File: src/rtl/ahb_lite_apb_bridge_pkg.sv
// Shared encodings for the AHB-lite to APB4 bridge: response codes, transfer
// sizes, bridge FSM states and the HPROT->PPROT mapping.
package ahb_lite_apb_bridge_pkg;

  localparam logic [1:0] HRESP_OKAY  = 2'b00;
  localparam logic [1:0] HRESP_ERROR = 2'b01;

  localparam logic [2:0] HSIZE_BYTE = 3'b000;
  localparam logic [2:0] HSIZE_HALF = 3'b001;
  localparam logic [2:0] HSIZE_WORD = 3'b010;

  typedef enum logic [2:0] {
    ST_IDLE,
    ST_WCAP,
    ST_SETUP,
    ST_ACCESS,
    ST_ERR1,
    ST_ERR2
  } state_t;

  // APB privilege follows HPROT[1]; APB instruction bit is the inverse of HPROT[0] (data)
  function automatic logic [2:0] pprot_f(input logic [3:0] hprot);
    return {~hprot[0], 1'b1, hprot[1]};
  endfunction

endpackage

File: src/rtl/ahb_lite_apb_bridge_strb.sv
// Combinational byte-strobe generation and alignment check for one AHB address phase.
// Strobes are forced to zero for reads.
module ahb_lite_apb_bridge_strb
  import ahb_lite_apb_bridge_pkg::*;
(
  input  logic [2:0] hsize_i,
  input  logic [1:0] addr_i,
  input  logic       hwrite_i,
  output logic [3:0] strb_o,
  output logic       illegal_o
);

  always_comb begin
    strb_o    = 4'h0;
    illegal_o = 1'b0;
    case (hsize_i)
      HSIZE_BYTE: strb_o = 4'b0001 << addr_i;
      HSIZE_HALF: begin
        strb_o    = 4'b0011 << {addr_i[1], 1'b0};
        illegal_o = addr_i[0];
      end
      HSIZE_WORD: begin
        strb_o    = 4'hF;
        illegal_o = |addr_i;
      end
      default: illegal_o = 1'b1;
    endcase
    if (!hwrite_i) strb_o = 4'h0;
  end

endmodule

File: src/rtl/ahb_lite_apb_bridge.sv
// AHB-lite slave turning single transfers into APB4 accesses, one at a time, with
// registered outputs and a two-cycle ERROR for PSLVERR, timeout or illegal transfers.
module ahb_lite_apb_bridge
  import ahb_lite_apb_bridge_pkg::*;
#(
  parameter int P_ADDR_WIDTH = 16,
  parameter int P_TIMEOUT    = 0
) (
  input  logic                    HCLK,
  input  logic                    HRESET,
  input  logic                    HSEL,
  input  logic [31:0]             HADDR,
  input  logic [1:0]              HTRANS,
  input  logic                    HWRITE,
  input  logic [2:0]              HSIZE,
  input  logic [2:0]              HBURST,
  input  logic [3:0]              HPROT,
  input  logic [31:0]             HWDATA,
  input  logic                    HREADY,
  output logic [31:0]             HRDATA,
  output logic [1:0]              HRESP,
  output logic                    HREADYout,
  output logic [P_ADDR_WIDTH-1:0] PADDR,
  output logic                    PSEL,
  output logic                    PENABLE,
  output logic                    PWRITE,
  output logic [31:0]             PWDATA,
  output logic [3:0]              PSTRB,
  output logic [2:0]              PPROT,
  input  logic [31:0]             PRDATA,
  input  logic                    PREADY,
  input  logic                    PSLVERR
);

  localparam int CW = (P_TIMEOUT < 2) ? 1 : $clog2(P_TIMEOUT + 1);
  localparam logic [CW-1:0] CNT_LAST = CW'(P_TIMEOUT - 1);

  state_t                  state_q, state_d;
  logic [31:0]             hrdata_q, hrdata_d;
  logic [1:0]              hresp_q, hresp_d;
  logic                    hready_q, hready_d;
  logic [P_ADDR_WIDTH-1:0] paddr_q, paddr_d;
  logic                    psel_q, psel_d;
  logic                    penable_q, penable_d;
  logic                    pwrite_q, pwrite_d;
  logic [31:0]             pwdata_q, pwdata_d;
  logic [3:0]              pstrb_q, pstrb_d;
  logic [2:0]              pprot_q, pprot_d;
  logic [CW-1:0]           cnt_q, cnt_d;

  logic       acc;
  logic       illegal;
  logic [3:0] strb;
  logic       timeout_hit;
  logic       unused_ok;

  assign unused_ok = ^{HBURST, HPROT[3:2], HTRANS[0], HADDR};

  ahb_lite_apb_bridge_strb u_strb (
    .hsize_i   (HSIZE),
    .addr_i    (HADDR[1:0]),
    .hwrite_i  (HWRITE),
    .strb_o    (strb),
    .illegal_o (illegal)
  );

  assign acc         = HSEL & HREADY & HTRANS[1] & hready_q;
  assign timeout_hit = (P_TIMEOUT != 0) && (cnt_q == CNT_LAST);

  always_comb begin
    state_d   = state_q;
    hrdata_d  = hrdata_q;
    hresp_d   = hresp_q;
    hready_d  = hready_q;
    paddr_d   = paddr_q;
    psel_d    = psel_q;
    penable_d = penable_q;
    pwrite_d  = pwrite_q;
    pwdata_d  = pwdata_q;
    pstrb_d   = pstrb_q;
    pprot_d   = pprot_q;
    cnt_d     = cnt_q;
    case (state_q)
      // ERR2 is the HREADYout=1 half of an error, so it may accept a new transfer
      ST_IDLE, ST_ERR2: begin
        if (acc) begin
          hready_d = 1'b0;
          if (illegal) begin
            hresp_d = HRESP_ERROR;
            state_d = ST_ERR1;
          end else begin
            hresp_d  = HRESP_OKAY;
            paddr_d  = HADDR[P_ADDR_WIDTH-1:0];
            pwrite_d = HWRITE;
            pstrb_d  = strb;
            pprot_d  = pprot_f(HPROT);
            if (HWRITE) begin
              state_d = ST_WCAP;
            end else begin
              psel_d  = 1'b1;
              state_d = ST_SETUP;
            end
          end
        end else begin
          hready_d = 1'b1;
          hresp_d  = HRESP_OKAY;
          state_d  = ST_IDLE;
        end
      end
      ST_WCAP: begin
        pwdata_d = HWDATA;
        psel_d   = 1'b1;
        state_d  = ST_SETUP;
      end
      ST_SETUP: begin
        penable_d = 1'b1;
        cnt_d     = '0;
        state_d   = ST_ACCESS;
      end
      ST_ACCESS: begin
        if (PREADY || timeout_hit) begin
          psel_d    = 1'b0;
          penable_d = 1'b0;
          if (!PREADY || PSLVERR) begin
            hready_d = 1'b0;
            hresp_d  = HRESP_ERROR;
            state_d  = ST_ERR1;
          end else begin
            if (!pwrite_q) hrdata_d = PRDATA;
            hready_d = 1'b1;
            hresp_d  = HRESP_OKAY;
            state_d  = ST_IDLE;
          end
        end else if (cnt_q != '1) begin
          cnt_d = cnt_q + 1'b1;
        end
      end
      ST_ERR1: begin
        hready_d = 1'b1;
        hresp_d  = HRESP_ERROR;
        state_d  = ST_ERR2;
      end
      default: state_d = ST_IDLE;
    endcase
  end

  always_ff @(posedge HCLK or posedge HRESET) begin
    if (HRESET) begin
      state_q   <= ST_IDLE;
      hrdata_q  <= '0;
      hresp_q   <= HRESP_OKAY;
      hready_q  <= 1'b1;
      paddr_q   <= '0;
      psel_q    <= 1'b0;
      penable_q <= 1'b0;
      pwrite_q  <= 1'b0;
      pwdata_q  <= '0;
      pstrb_q   <= '0;
      pprot_q   <= '0;
      cnt_q     <= '0;
    end else begin
      state_q   <= state_d;
      hrdata_q  <= hrdata_d;
      hresp_q   <= hresp_d;
      hready_q  <= hready_d;
      paddr_q   <= paddr_d;
      psel_q    <= psel_d;
      penable_q <= penable_d;
      pwrite_q  <= pwrite_d;
      pwdata_q  <= pwdata_d;
      pstrb_q   <= pstrb_d;
      pprot_q   <= pprot_d;
      cnt_q     <= cnt_d;
    end
  end

  assign HRDATA    = hrdata_q;
  assign HRESP     = hresp_q;
  assign HREADYout = hready_q;
  assign PADDR     = paddr_q;
  assign PSEL      = psel_q;
  assign PENABLE   = penable_q;
  assign PWRITE    = pwrite_q;
  assign PWDATA    = pwdata_q;
  assign PSTRB     = pstrb_q;
  assign PPROT     = pprot_q;

endmodule

File: config.mk
export PLATFORM = ihp-sg13g2
export DESIGN_NAME = ahb_lite_apb_bridge
export DESIGN_NICKNAME = d
export VERILOG_FILES = /design/src/rtl/ahb_lite_apb_bridge_pkg.sv /design/src/rtl/ahb_lite_apb_bridge_strb.sv /design/src/rtl/ahb_lite_apb_bridge.sv
export SDC_FILE = /design/constraint.sdc
export NUM_CORES = 1
export LEC_CHECK = 0
export ABC_AREA = 1
export BUFFER_PORTS_ARGS = -buffer_cell sg13g2_buf_2
export CAP_MARGIN = 10
export CORE_ASPECT_RATIO = 0.6
export CORE_MARGIN = 20
export CORE_UTILIZATION = 47
export CTS_CLUSTER_DIAMETER = 120
export DETAILED_ROUTE_END_ITERATION = 10
export PLACE_DENSITY = 0.83
export SKIP_CTS_REPAIR_TIMING = 1
export SYNTH_ARGS = -nofsm -noshare
export SYNTH_HDL_FRONTEND = slang
export SYNTH_SLANG_ARGS = --single-unit
export TNS_END_PERCENT = 50
File: constraint.sdc
create_clock -name HCLK -period 3.2 [get_ports HCLK]
set_input_delay 0.8 -clock HCLK [delete_from_list [all_inputs] [get_ports HCLK]]
set_output_delay 0.8 -clock HCLK [all_outputs]
set_load 0.05 [all_outputs]
# Yosys cells after proc, flatten, opt, wreduce, memory -nomap -nowiden
# Cells that the tools add are included.
[word_totals]
ff_bits = 96
latchBits = 0
ram_bits = 0
mem_bits_ro = 0
input_bits = 115
output_inout_bits = 93
word_cells = 69
mem_count = 0
[classes]
add_sub_neg = 0
n_mul = 0
div_mod_pow = 0
n_lt_le_gt_ge = 0
eq_ne = 11
n_shift = 2
muxes = 24
bitwise_logic = 7
n_reduce_logical = 14
[op_table]
columns = ["op", "count"]
rows = [
  ["$pmux W3 S5", 1],
  ["$mux W3", 4],
  ["$pmux W4 S3", 1],
  ["$eq A3 B2 Y1 const B", 3],
  ["$mux W1", 9],
  ["$pmux W1 S3", 3],
  ["$ne A2 B2 Y1 const B", 4],
  ["$eq A3 B1 Y1 const B", 2],
  ["$eq A3 B3 Y1 const B", 2],
  ["$logic_not A3 Y1", 2],
  ["$mux W2", 3],
  ["$pmux W2 S3", 1],
  ["$reduce_bool A3 Y1", 2],
  ["$reduce_and A5 Y1", 1],
  ["$mux W4", 1],
  ["$not A1 Y1", 4],
  ["$reduce_and A2 Y1", 2],
  ["$reduce_and A4 Y1", 1],
  ["$reduce_or A2 Y1", 2],
  ["$shl A1 B2 Y4 const A", 1],
  ["$shl A2 B2 Y4 const A", 1],
  ["$and A1 B1 Y1", 3],
  ["$reduce_and A3 Y1", 1],
  ["$pmux W1 S2", 1],
  ["3 further kinds", 3],
]

# Longest topological paths before layout
# Gate-level depths: netlist (run 1).
[depth]
word_depth = 5
ltp_mapped = 9
depth_no_buf = 9

# Hierarchy
# A second synthesis (run 1) with hierarchy kept.
[unflattened]
cells_unflattened = 273
hier_area_um2 = 7038.1
[by_module_without_submodules]
columns = ["mod", "n_inst", "cells_per_inst", "area_each_um2", "seq_area_each_um2"]
rows = [
  ["ahb_lite_apb_bridge", 1, 249, 6851.2, 4653.9],
  ["ahb_lite_apb_bridge_strb", 1, 24, 186.9, 0.0],
]

# Worst setup path after synthesis (run 1)
# OpenSTA, ideal clock, no wires.
[synth_timing]
path_kind = "input port to flip-flop"
from = "input HSIZE[0]"
to = "register paddr_q[10] (netlist: PADDR[10])"
t_arrival_ns = 1.433
setup_slack_ns = 1.643
stages = 7
path_cell_list = "nor2_2 nand2_1 nor2_1 nor2_2 nand2_2 buf_8 mux2_1"
[synth_via]
elab_chain_cells = 4
[synth_lines]
columns = ["element", "line", "rtl"]
rows = [
  ["from (decl)", "ahb_lite_apb_bridge.sv:15", "input logic [2:0] HSIZE,"],
  ["$eq A3 B2 Y1 (tied with other cells)", "ahb_lite_apb_bridge_strb.sv:16", "case (hsize_i)"],
  ["$pmux W1 S3 *", "ahb_lite_apb_bridge_strb.sv:16", ""],
  ["$not A1 Y1 (no source line) *", "n/a", ""],
  ["$reduce_and A3 Y1 (no source line) *", "n/a", ""],
  ["to (signal assigned)", "ahb_lite_apb_bridge.sv:166", "paddr_q <= paddr_d;"],
  ["to (decl)", "ahb_lite_apb_bridge.sv:42", "logic [P_ADDR_WIDTH-1:0] paddr_q, paddr_d;"],
]
# Mark *: on every way between the ends. The rest lies on a longest branch, timed or not.
# A chain may end at the register's enable or synchronous reset.

# Final worst setup path (run 1)
[layout_timing]
from = "input HSIZE[2]"
to = "register paddr_q[4] (netlist: PADDR[4])"
# The elaborated chain is that of the path after synthesis.

==> reports/qor.yml, run 1 <==
sta:
  holdWs_ns: 0.291
  rsz0062_at_grt: "no"
  fmax_ghz: 0.553
  worstMarginPinSlew_ns: 0.489
  setup_viol: 0
  hold_viol: 0
  timing.slew.headroom_pct: 80.5
  drv_slew: 0
  finClkSkew_ns: 0.00400
  period_share_pct: 56.5
  drv_fanout: 1
  fin_crit_ns: 1.81
  fin_tns_setup_ns: 0
power_and_ir_drop:
  comb_power_share_pct: 34.7
  switchingPower_mw: 1.77
  p_int_mw: 3.76
  p_leak_nw: 379
  ir_drop_mv: 6.51
  p_clk_share_pct: 19.7
  p_seq_share_pct: 45.6
  swShare_pct: 32.0
  p_per_area_nw_per_um2: 582
yosys:
  synth_area_sq_um: 7060
  syn_area_per_cell_sq_um: 25.0
  synth_comb_area_leader: "multiplexers"
  synth_xor_area_share_pct: 0
  muxShareOfSynthArea_pct: 20.3
  synth-seq-cells: 95
  synth_compound_area_share_pct: 2.77
  ys_seq_area_share_pct: 65.9
  synth_cell_type_count: 24
  syn-num-nets: 398
  yosys.area_share.simple_pct: 6.78
  yosysWarnings: 1
  syn_inst: 283
critical_path:
  end_kind: "register"
  path_cells: "buf_2, nor2_2, nand2_1, nor2_1, nor2_2, nand2_2, buf_1, buf_1, mux2_1"
  worstPathArrival_ns: 1.98
  start_kind: "input pin"
  cp_num_buf_inv: 3
  path_max_fanout: 8
  path_class: "in -> reg"
  worstReg2RegEnd: "HRDATA[0]"
  critPathTopFamily: "buffers and inverters"
  slowest_stage: "buf_1"
  critical_path.max_stage_delay_ns: 0.25
  reg2reg_from: "state_q[2]"
  rr_worst_depth: 6
  reg2reg_slack_ns: 1.73
  crit_required_ns: 3.37
routing:
  via_per_inst: 5.57
  drc: 0
  finalWirelength_um: 15900
  avgRoutedWirePerCell_um: 31.6
  drt-initial-drc-count: 94
  ant_nets: 0
  num_vias: 2795
  firstDrtPassIters: 4
clock_tree:
  clock_path_buffers: 2
  cts_htree_levels: 4
  clkLatencyLatePin_ns: 0.29
  cts_tree: "done"
  cts_root_buffer: "buf_8"
  cts.sinks: 95
  cts_buffers: 17
  clk_pin_slew_ns: 0.03
placed_design:
  gp_congestion: 0.570
  hpwl_um: 13100
  placed_cells: 484
  portBuffers: 184
die:
  die_w_um: 198
  fp-row-count: 24
  dieArea_sq_um: 26800
  core_area_sq_um: 14300
  taps: 0
  initial_core_util_pct: 49.3
  ios: 208
  fp.dieH_um: 135
worst_hold_path:
  hold-path-endpoint: "PADDR[1]"
  min_path_cells: 2
  hold_path_class: "reg -> reg"
  min_from: "PADDR[1]"
grt:
  grtUsageTotal_pct: 7.93
  antenna_found_initial: 0
  grt_pass1_wl_um: 23200
  grt_pass1_vias: 3140
  grt_max_degree: 17
  overflow: 0
layout:
  layout-drive-gt1-share_pct: 42.8
  fin_nets: 618
  diodes: 0
  layout_common_cells: "buf_2 (184), dfrbpq_1 (95), mux2_1 (77)"
  final_cell_count_no_fill: 502
  final_common_cell: "buf_2"
  fillers: 666
  syn_to_final_growth_pct: 34.7
outcome:
  violations: "fanout limit"
  status: "finished, violations left"
run:
  drv_cap: 0
-- power by group through the flow --
stage	clock [mW]	sequential, mW	combinational, mW
after global routing	1.14	2.57	2.02
after global placement	0	2.52	1.91
after floorplan	0	3.34	0.531
after CTS	1.10	2.53	1.94
final	1.09	2.53	1.92
after detailed placement	0	2.53	1.94
-- worst register-to-register path, stage delays in order (launching register included) --
cell,delay (ns)
dfrbpq_1,0.19
inv_1,0.05
nand2_2,0.07
nor2_2,0.12
nand3b_1,0.44
buf_1,0.29
mux2_1,0.19
-- through the flow --
stage               power [mW]  setup WS (ns)  utilization (%)  cell area (sq um)
floorplan                 3.87          0.554                -               7060
global placement          4.43           1.15             61.1               8760
detailed placement        4.47           1.11             61.1               8760
CTS                       5.58           1.42             66.4               9510
global route              5.72           1.28             66.4               9510
finish                    5.53           1.39             66.4               9510
-- final cells by class --
cell class / instances / area [sq um] / area share [%]
Clock buffer: 17 / 749 / 7.88
Clock inverter: 1 / 5.44 / 0.0572
Sequential cell: 95 / 4650 / 48.9
Multi-Input combinational cell: 156 / 2110 / 22.2
Tie cell: 1 / 7.26 / 0.0763
Inverter: 21 / 122 / 1.28
Timing Repair Buffer: 211 / 1870 / 19.6
-- worst max path at each step --
stage | from | end | slack (ns) | cells past startpoint
after floorplan | HRESET | HRDATA[0] | 0.55 | 1
after global placement | HSIZE[2] | PADDR[3] | 1.15 | 9
after detailed placement | HSIZE[2] | PADDR[7] | 1.11 | 9
after CTS | HSIZE[2] | PADDR[4] | 1.42 | 9
after global routing | HSIZE[2] | PADDR[4] | 1.28 | 9
final | HSIZE[2] | PADDR[4] | 1.39 | 9
-- registers in the layout, indices dropped and copies added (netlist names) --
| signal | count |
|---|---|
| PADDR | 16 |
| HREADYout | 1 |
| PSEL | 1 |
| HRDATA | 32 |
| PWDATA | 32 |
| PWRITE | 1 |
| PSTRB | 4 |
| state_q | 3 |
| HRESP | 1 |
| PENABLE | 1 |
| PPROT | 3 |
-- layer usage --
| metal | track usage [%] | routed length (um) |
|---|---|---|
| Metal2 | 19.6 | 8500 |
| Metal3 | 13.0 | 7290 |
| Metal4 | 0.0172 | 73 |
| Metal5 | 0 | 0 |
-- Yosys cell counts (all sizes together) --
cell type / instances / share of area [%]
nand3: 9 / 1.2
buf: 10 / 2.4
a21oi: 4 / 0.51
nand3b: 1 / 0.18
dfrbpq: 95 / 66
tielo: 1 / 0.10
nor2: 12 / 1.5
inv: 21 / 1.7
nand2: 26 / 2.8
nand2b: 3 / 0.39
a22oi: 3 / 0.46
nor3: 2 / 0.26
mux2: 79 / 20
nor2b: 3 / 0.44
o21ai: 14 / 1.8
-- kinds of logic after synthesis --
group                  count (synthesis)
AOI/OAI and AO/OA                     21
muxes                                 79
DFF                                   95
and+or+nand+nor                       56
other                                  1
buffers and inverters                 31
Power figures use the tool's default switching activity.
==> run 2: changes to the inputs <==
- clock period: 3.2 -> 1.8 ns (I/O delays scaled with it)
==> run 2 against run 1 <==
Against the previous run: the flow still finishes with violations (fanout limit); clock skew increased by 0.0040 ns; cell count increased by 0.80%; sequential power increased by 77%; clock-buffer cell count unchanged; combinational power increased by 79%; sequential share of layout area decreased by 0.24 points; power increased by 78%; global-route usage decreased by 0.059 points; register-to-register slack got worse by 1.3 ns; worst hold slack got worse by 0.0084 ns; die area unchanged; critical path type is now reg -> reg; largest power group unchanged.
==> reports/qor.yml, run 2 (synthesis results as in run 1) <==
outcome:
  status: "finished, violations left"
  violations: "fanout limit"
grt:
  grt_pass1_wl_um: 22900
  grt_max_degree: 17
  grtUsageTotal_pct: 7.87
  grt_pass1_vias: 3127
  overflow: 0
  antenna_found_initial: 0
routing:
  finalWirelength_um: 15800
  ant_nets: 0
  drt-initial-drc-count: 128
  drc: 0
  avgRoutedWirePerCell_um: 31.3
  firstDrtPassIters: 4
  via_per_inst: 5.50
  num_vias: 2781
critical_path:
  worstPathArrival_ns: 1.51
  cp_num_buf_inv: 2
  end_kind: "register"
  reg2reg_slack_ns: 0.47
  crit_required_ns: 1.98
  reg2reg_from: "state_q[2]"
  worstReg2RegEnd: "HRDATA[6]"
  rr_worst_depth: 6
  critPathTopFamily: "simple AND/OR/NAND/NOR gates"
  critical_path.max_stage_delay_ns: 0.37
  path_cells: "inv_1, nand2_2, nor2_2, nand3b_1, buf_2, mux2_1"
  start_kind: "register"
  slowest_stage: "nand3b_1"
  path_class: "reg -> reg"
  path_max_fanout: 8
sta:
  worstMarginPinSlew_ns: 0.403
  rsz0062_at_grt: "no"
  hold_viol: 0
  setup_viol: 0
  drv_slew: 0
  fin_crit_ns: 1.33
  timing.slew.headroom_pct: 83.9
  fmax_ghz: 0.751
  period_share_pct: 74.0
  drv_fanout: 1
  fin_tns_setup_ns: 0
  finClkSkew_ns: 0.00797
  setup_ws_ns: 0.469
run:
  drv_cap: 0
die:
  die_w_um: 198
  initial_core_util_pct: 49.3
  fp.dieH_um: 135
  core_area_sq_um: 14300
  taps: 0
  ios: 208
  fp-row-count: 24
  dieArea_sq_um: 26800
clock_tree:
  cts_buffers: 17
  cts_htree_levels: 4
  clock_path_buffers: 2
  cts_tree: "done"
  cts.sinks: 95
  cts_root_buffer: "buf_8"
  clk_pin_slew_ns: 0.03
  clkLatencyLatePin_ns: 0.30
placed_design:
  placed_cells: 488
  portBuffers: 184
  dp_slack_ns: 0.293
  gp_congestion: 0.596
  hpwl_um: 13000
layout:
  syn_to_final_growth_pct: 35.4
  fillers: 646
  diodes: 0
  fin_nets: 622
  layout_common_cells: "buf_2 (189), dfrbpq_1 (95), mux2_1 (77)"
  layout-drive-gt1-share_pct: 43.9
  final_common_cell: "buf_2"
  final_cell_count_no_fill: 506
power_and_ir_drop:
  p_leak_nw: 384
  ir_drop_mv: 9.40
  p_per_area_nw_per_um2: 1030
worst_hold_path:
  min_from: "PPROT[1]"
  hold_path_class: "reg -> reg"
  min_path_cells: 1
  hold-path-endpoint: "PPROT[1]"
==> run 2: area by class of cell <==
cell class	instances	area, sq um	area share, %
Tie cell	1	7.26	0.0759
Multi-Input combinational cell	156	2110	22.1
Inverter	21	123	1.29
Timing Repair Buffer	215	1910	20.0
Sequential cell	95	4650	48.7
Clock buffer	17	749	7.84
Clock inverter	1	5.44	0.0569
==> run 2: where the power goes <==
group          switching (mW)  internal (mW)  total (mW)
Combinational            2.25           1.18        3.43
Clock                   0.609           1.33        1.94
Sequential              0.301           4.18        4.48
==> run 2: through the flow <==
step	hold WS (ns)	power (mW)	util, %	cell area, sq um
floorplan	0.297	6.87	-	7060
global placement	0.274	7.90	61.5	8810
detailed placement	0.275	7.95	61.5	8810
CTS	0.283	9.93	66.7	9560
global route	0.277	10.2	66.7	9560
finish	0.283	9.85	66.7	9560
==> run 2: worst max-delay path by stage <==
stage,from,cells past startpoint,to,slack (ns)
3_3_place_gp,PSLVERR,5,HRDATA[3],0.33
4_1_cts,state_q[2],6,HRDATA[14],0.47
5_1_grt,state_q[2],6,HRDATA[14],0.37
6_report,state_q[2],6,HRDATA[6],0.47
3_5_place_dp,PREADY,5,HRDATA[2],0.29
2_1_floorplan,HRESET,1,HRDATA[0],0.31
==> run 2: per-layer routing <==
layer	vias to the layer above	routed length, um	global-route usage, %
Metal5	-	0	0
Metal1	1484	-	-
Metal2	1270	7440	17.1
Metal3	27	8260	14.6
Metal4	0	131	0
==> run 3: changes to the inputs <==
- CORE_UTILIZATION: 47 -> 43
- PLACE_DENSITY: 0.83 -> 0.79
- clock period: 1.8 -> 1.2 ns (I/O delays scaled with it)
==> run 3 against run 2 <==
Against the previous run: clock power increased by 49%; register-to-register slack worse by 0.36 ns; the run still ends with fanout limit unresolved; die area up 6.9%; sequential share of layout area shrank 0.73 points; via count increased by 2.7%; non-clock buffer count increased by 9; critical endpoint is now HRDATA[5]; first-iteration DRC count up 7.8%; cell count rose by 1.8%; setup slack got worse by 0.36 ns.
==> reports/qor.yml, run 3 (synthesis results as in run 1) <==
outcome:
  status: "finished, violations left"
  violations: "fanout limit"
critical_path:
  path_class: "reg -> reg"
  end_kind: "register"
  path_max_fanout: 8
  worstPathArrival_ns: 1.26
  crit_required_ns: 1.37
  start_kind: "register"
routing:
  wl_metal4_um: 103
  drc: 0
  ant_nets: 0
  firstDrtPassIters: 4
  drt-metal2-wl_um: 8200
  drt-initial-drc-count: 138
  routed.top_layer: "Metal4"
  num_vias: 2855
  avgRoutedWirePerCell_um: 30.8
  finalWirelength_um: 15900
  via_per_inst: 5.54
  dr_wl_metal3_um: 7570
power_and_ir_drop:
  p_clk_share_pct: 19.6
  ir_drop_mv: 7.67
  p_per_area_nw_per_um2: 1530
  switchingPower_mw: 4.74
  p_leak_nw: 449
  swShare_pct: 32.0
  p_int_mw: 10.1
  p_seq_share_pct: 45.4
  comb_power_share_pct: 35.0
clock_tree:
  cts.sinks: 95
  clkLatencyLatePin_ns: 0.29
  cts_htree_levels: 4
  cts_root_buffer: "buf_8"
  clk_pin_slew_ns: 0.03
  clock_path_buffers: 2
  cts_buffers: 17
  cts_tree: "done"
placed_design:
  portBuffers: 184
  gp_congestion: 0.576
  placed_cell_area_sq_um: 8940
  hpwl_um: 13100
die:
  taps: 0
  core_area_sq_um: 15600
  fp.dieH_um: 139
  die_w_um: 205
  ios: 208
  fp-row-count: 25
  dieArea_sq_um: 28600
  initial_core_util_pct: 45.3
layout:
  post-route-util_pct: 62.2
  syn_to_final_growth_pct: 37.5
  fin_nets: 631
  final_common_cell: "buf_2"
  diodes: 0
  layout_common_cells: "buf_2 (192), dfrbpq_1 (94), mux2_1 (77)"
  design_area_sq_um: 9710
  layout-drive-gt1-share_pct: 44.9
  fillers: 767
sta:
  rsz0062_at_grt: "no"
  timing.slew.headroom_pct: 90.7
  finClkSkew_ns: 0.00810
  worstMarginPinSlew_ns: 0.233
  fin_tns_setup_ns: 0
  setup_viol: 0
  drv_slew: 0
  period_share_pct: 90.8
  fmax_ghz: 0.918
  fin_crit_ns: 1.09
  drv_fanout: 1
  hold_viol: 0
run:
  drv_cap: 0
grt:
  overflow: 0
  grt_pass1_vias: 3165
  antenna_found_initial: 0
  grtUsageTotal_pct: 7.39
  grt_max_degree: 17
  grt_pass1_wl_um: 23300
worst_hold_path:
  hold_path_class: "in -> reg"
run 3: cell count changes in the layout (fill, tap and decap cells not counted), sizes merged:
cell	previous run	this run
buf	232	241
run 3: layer usage:
metal | vias to the layer above | global-route usage, %
Metal5 | - | 0
Metal4 | 0 | 0
Metal3 | 30 | 12.6
Metal2 | 1326 | 17.5
Metal1 | 1499 | -
run 3: worst max-delay path, cell delays in order, from the launching register on:
cell and delay [ns]:
dfrbpq_2 0.19, inv_1 0.04, nand2_2 0.08, nor2_2 0.07, nand3b_1 0.15, buf_8 0.13
buf_2 0.14, mux2_1 0.16
run 3: power groups by stage:
stage	clock (mW)	sequential, mW	combinational (mW)
2_1_floorplan	0	8.89	1.42
3_3_place_gp	0	6.72	5.15
3_5_place_dp	0	6.76	5.21
4_1_cts	2.94	6.74	5.23
5_1_grt	3.04	6.84	5.46
6_report	2.90	6.73	5.19
run 3: area by class of cell:
type                       instances  area [sq um]  area share (%)
sequential                        95          4660            47.9
multi-input combinational        156          2110            21.7
timing repair buffer             224          2050            21.2
clock buffer                      17           749            7.72
inverter                          21           127            1.31
tie                                1          7.26          0.0747
clock inverter                     1          5.44          0.0561
run 3: final timing paths:
kind | startpoint | to | slack [ns] | cells past startpoint
hold reg to reg | PENABLE | PENABLE | 0.29 | 2
hold / removal | HPROT[0] | PPROT[2] | 0.18 | 2
setup reg to reg | state_q[2] | HRDATA[5] | 0.11 | 7
setup / recovery | state_q[2] | HRDATA[5] | 0.11 | 7
min in group asynchronous | HRESET | HRDATA[24] | 0.33 | 3
max in group asynchronous | HRESET | PWDATA[10] | 0.53 | 4
run 3: per-stage QoR:
| stage | setup WS (ns) | total power, mW | hold WS, ns | std cells |
|---|---|---|---|---|
| global route | 0.0148 | 15.3 | 0.168 | 515 |
| global placement | 0.0208 | 11.9 | 0.278 | 496 |
| detailed placement | 0.00381 | 12.0 | 0.279 | 496 |
| floorplan | 0.143 | 10.3 | 0.297 | 283 |
| finish | 0.111 | 14.8 | 0.179 | 515 |
| CTS | 0.0904 | 14.9 | 0.170 | 514 |
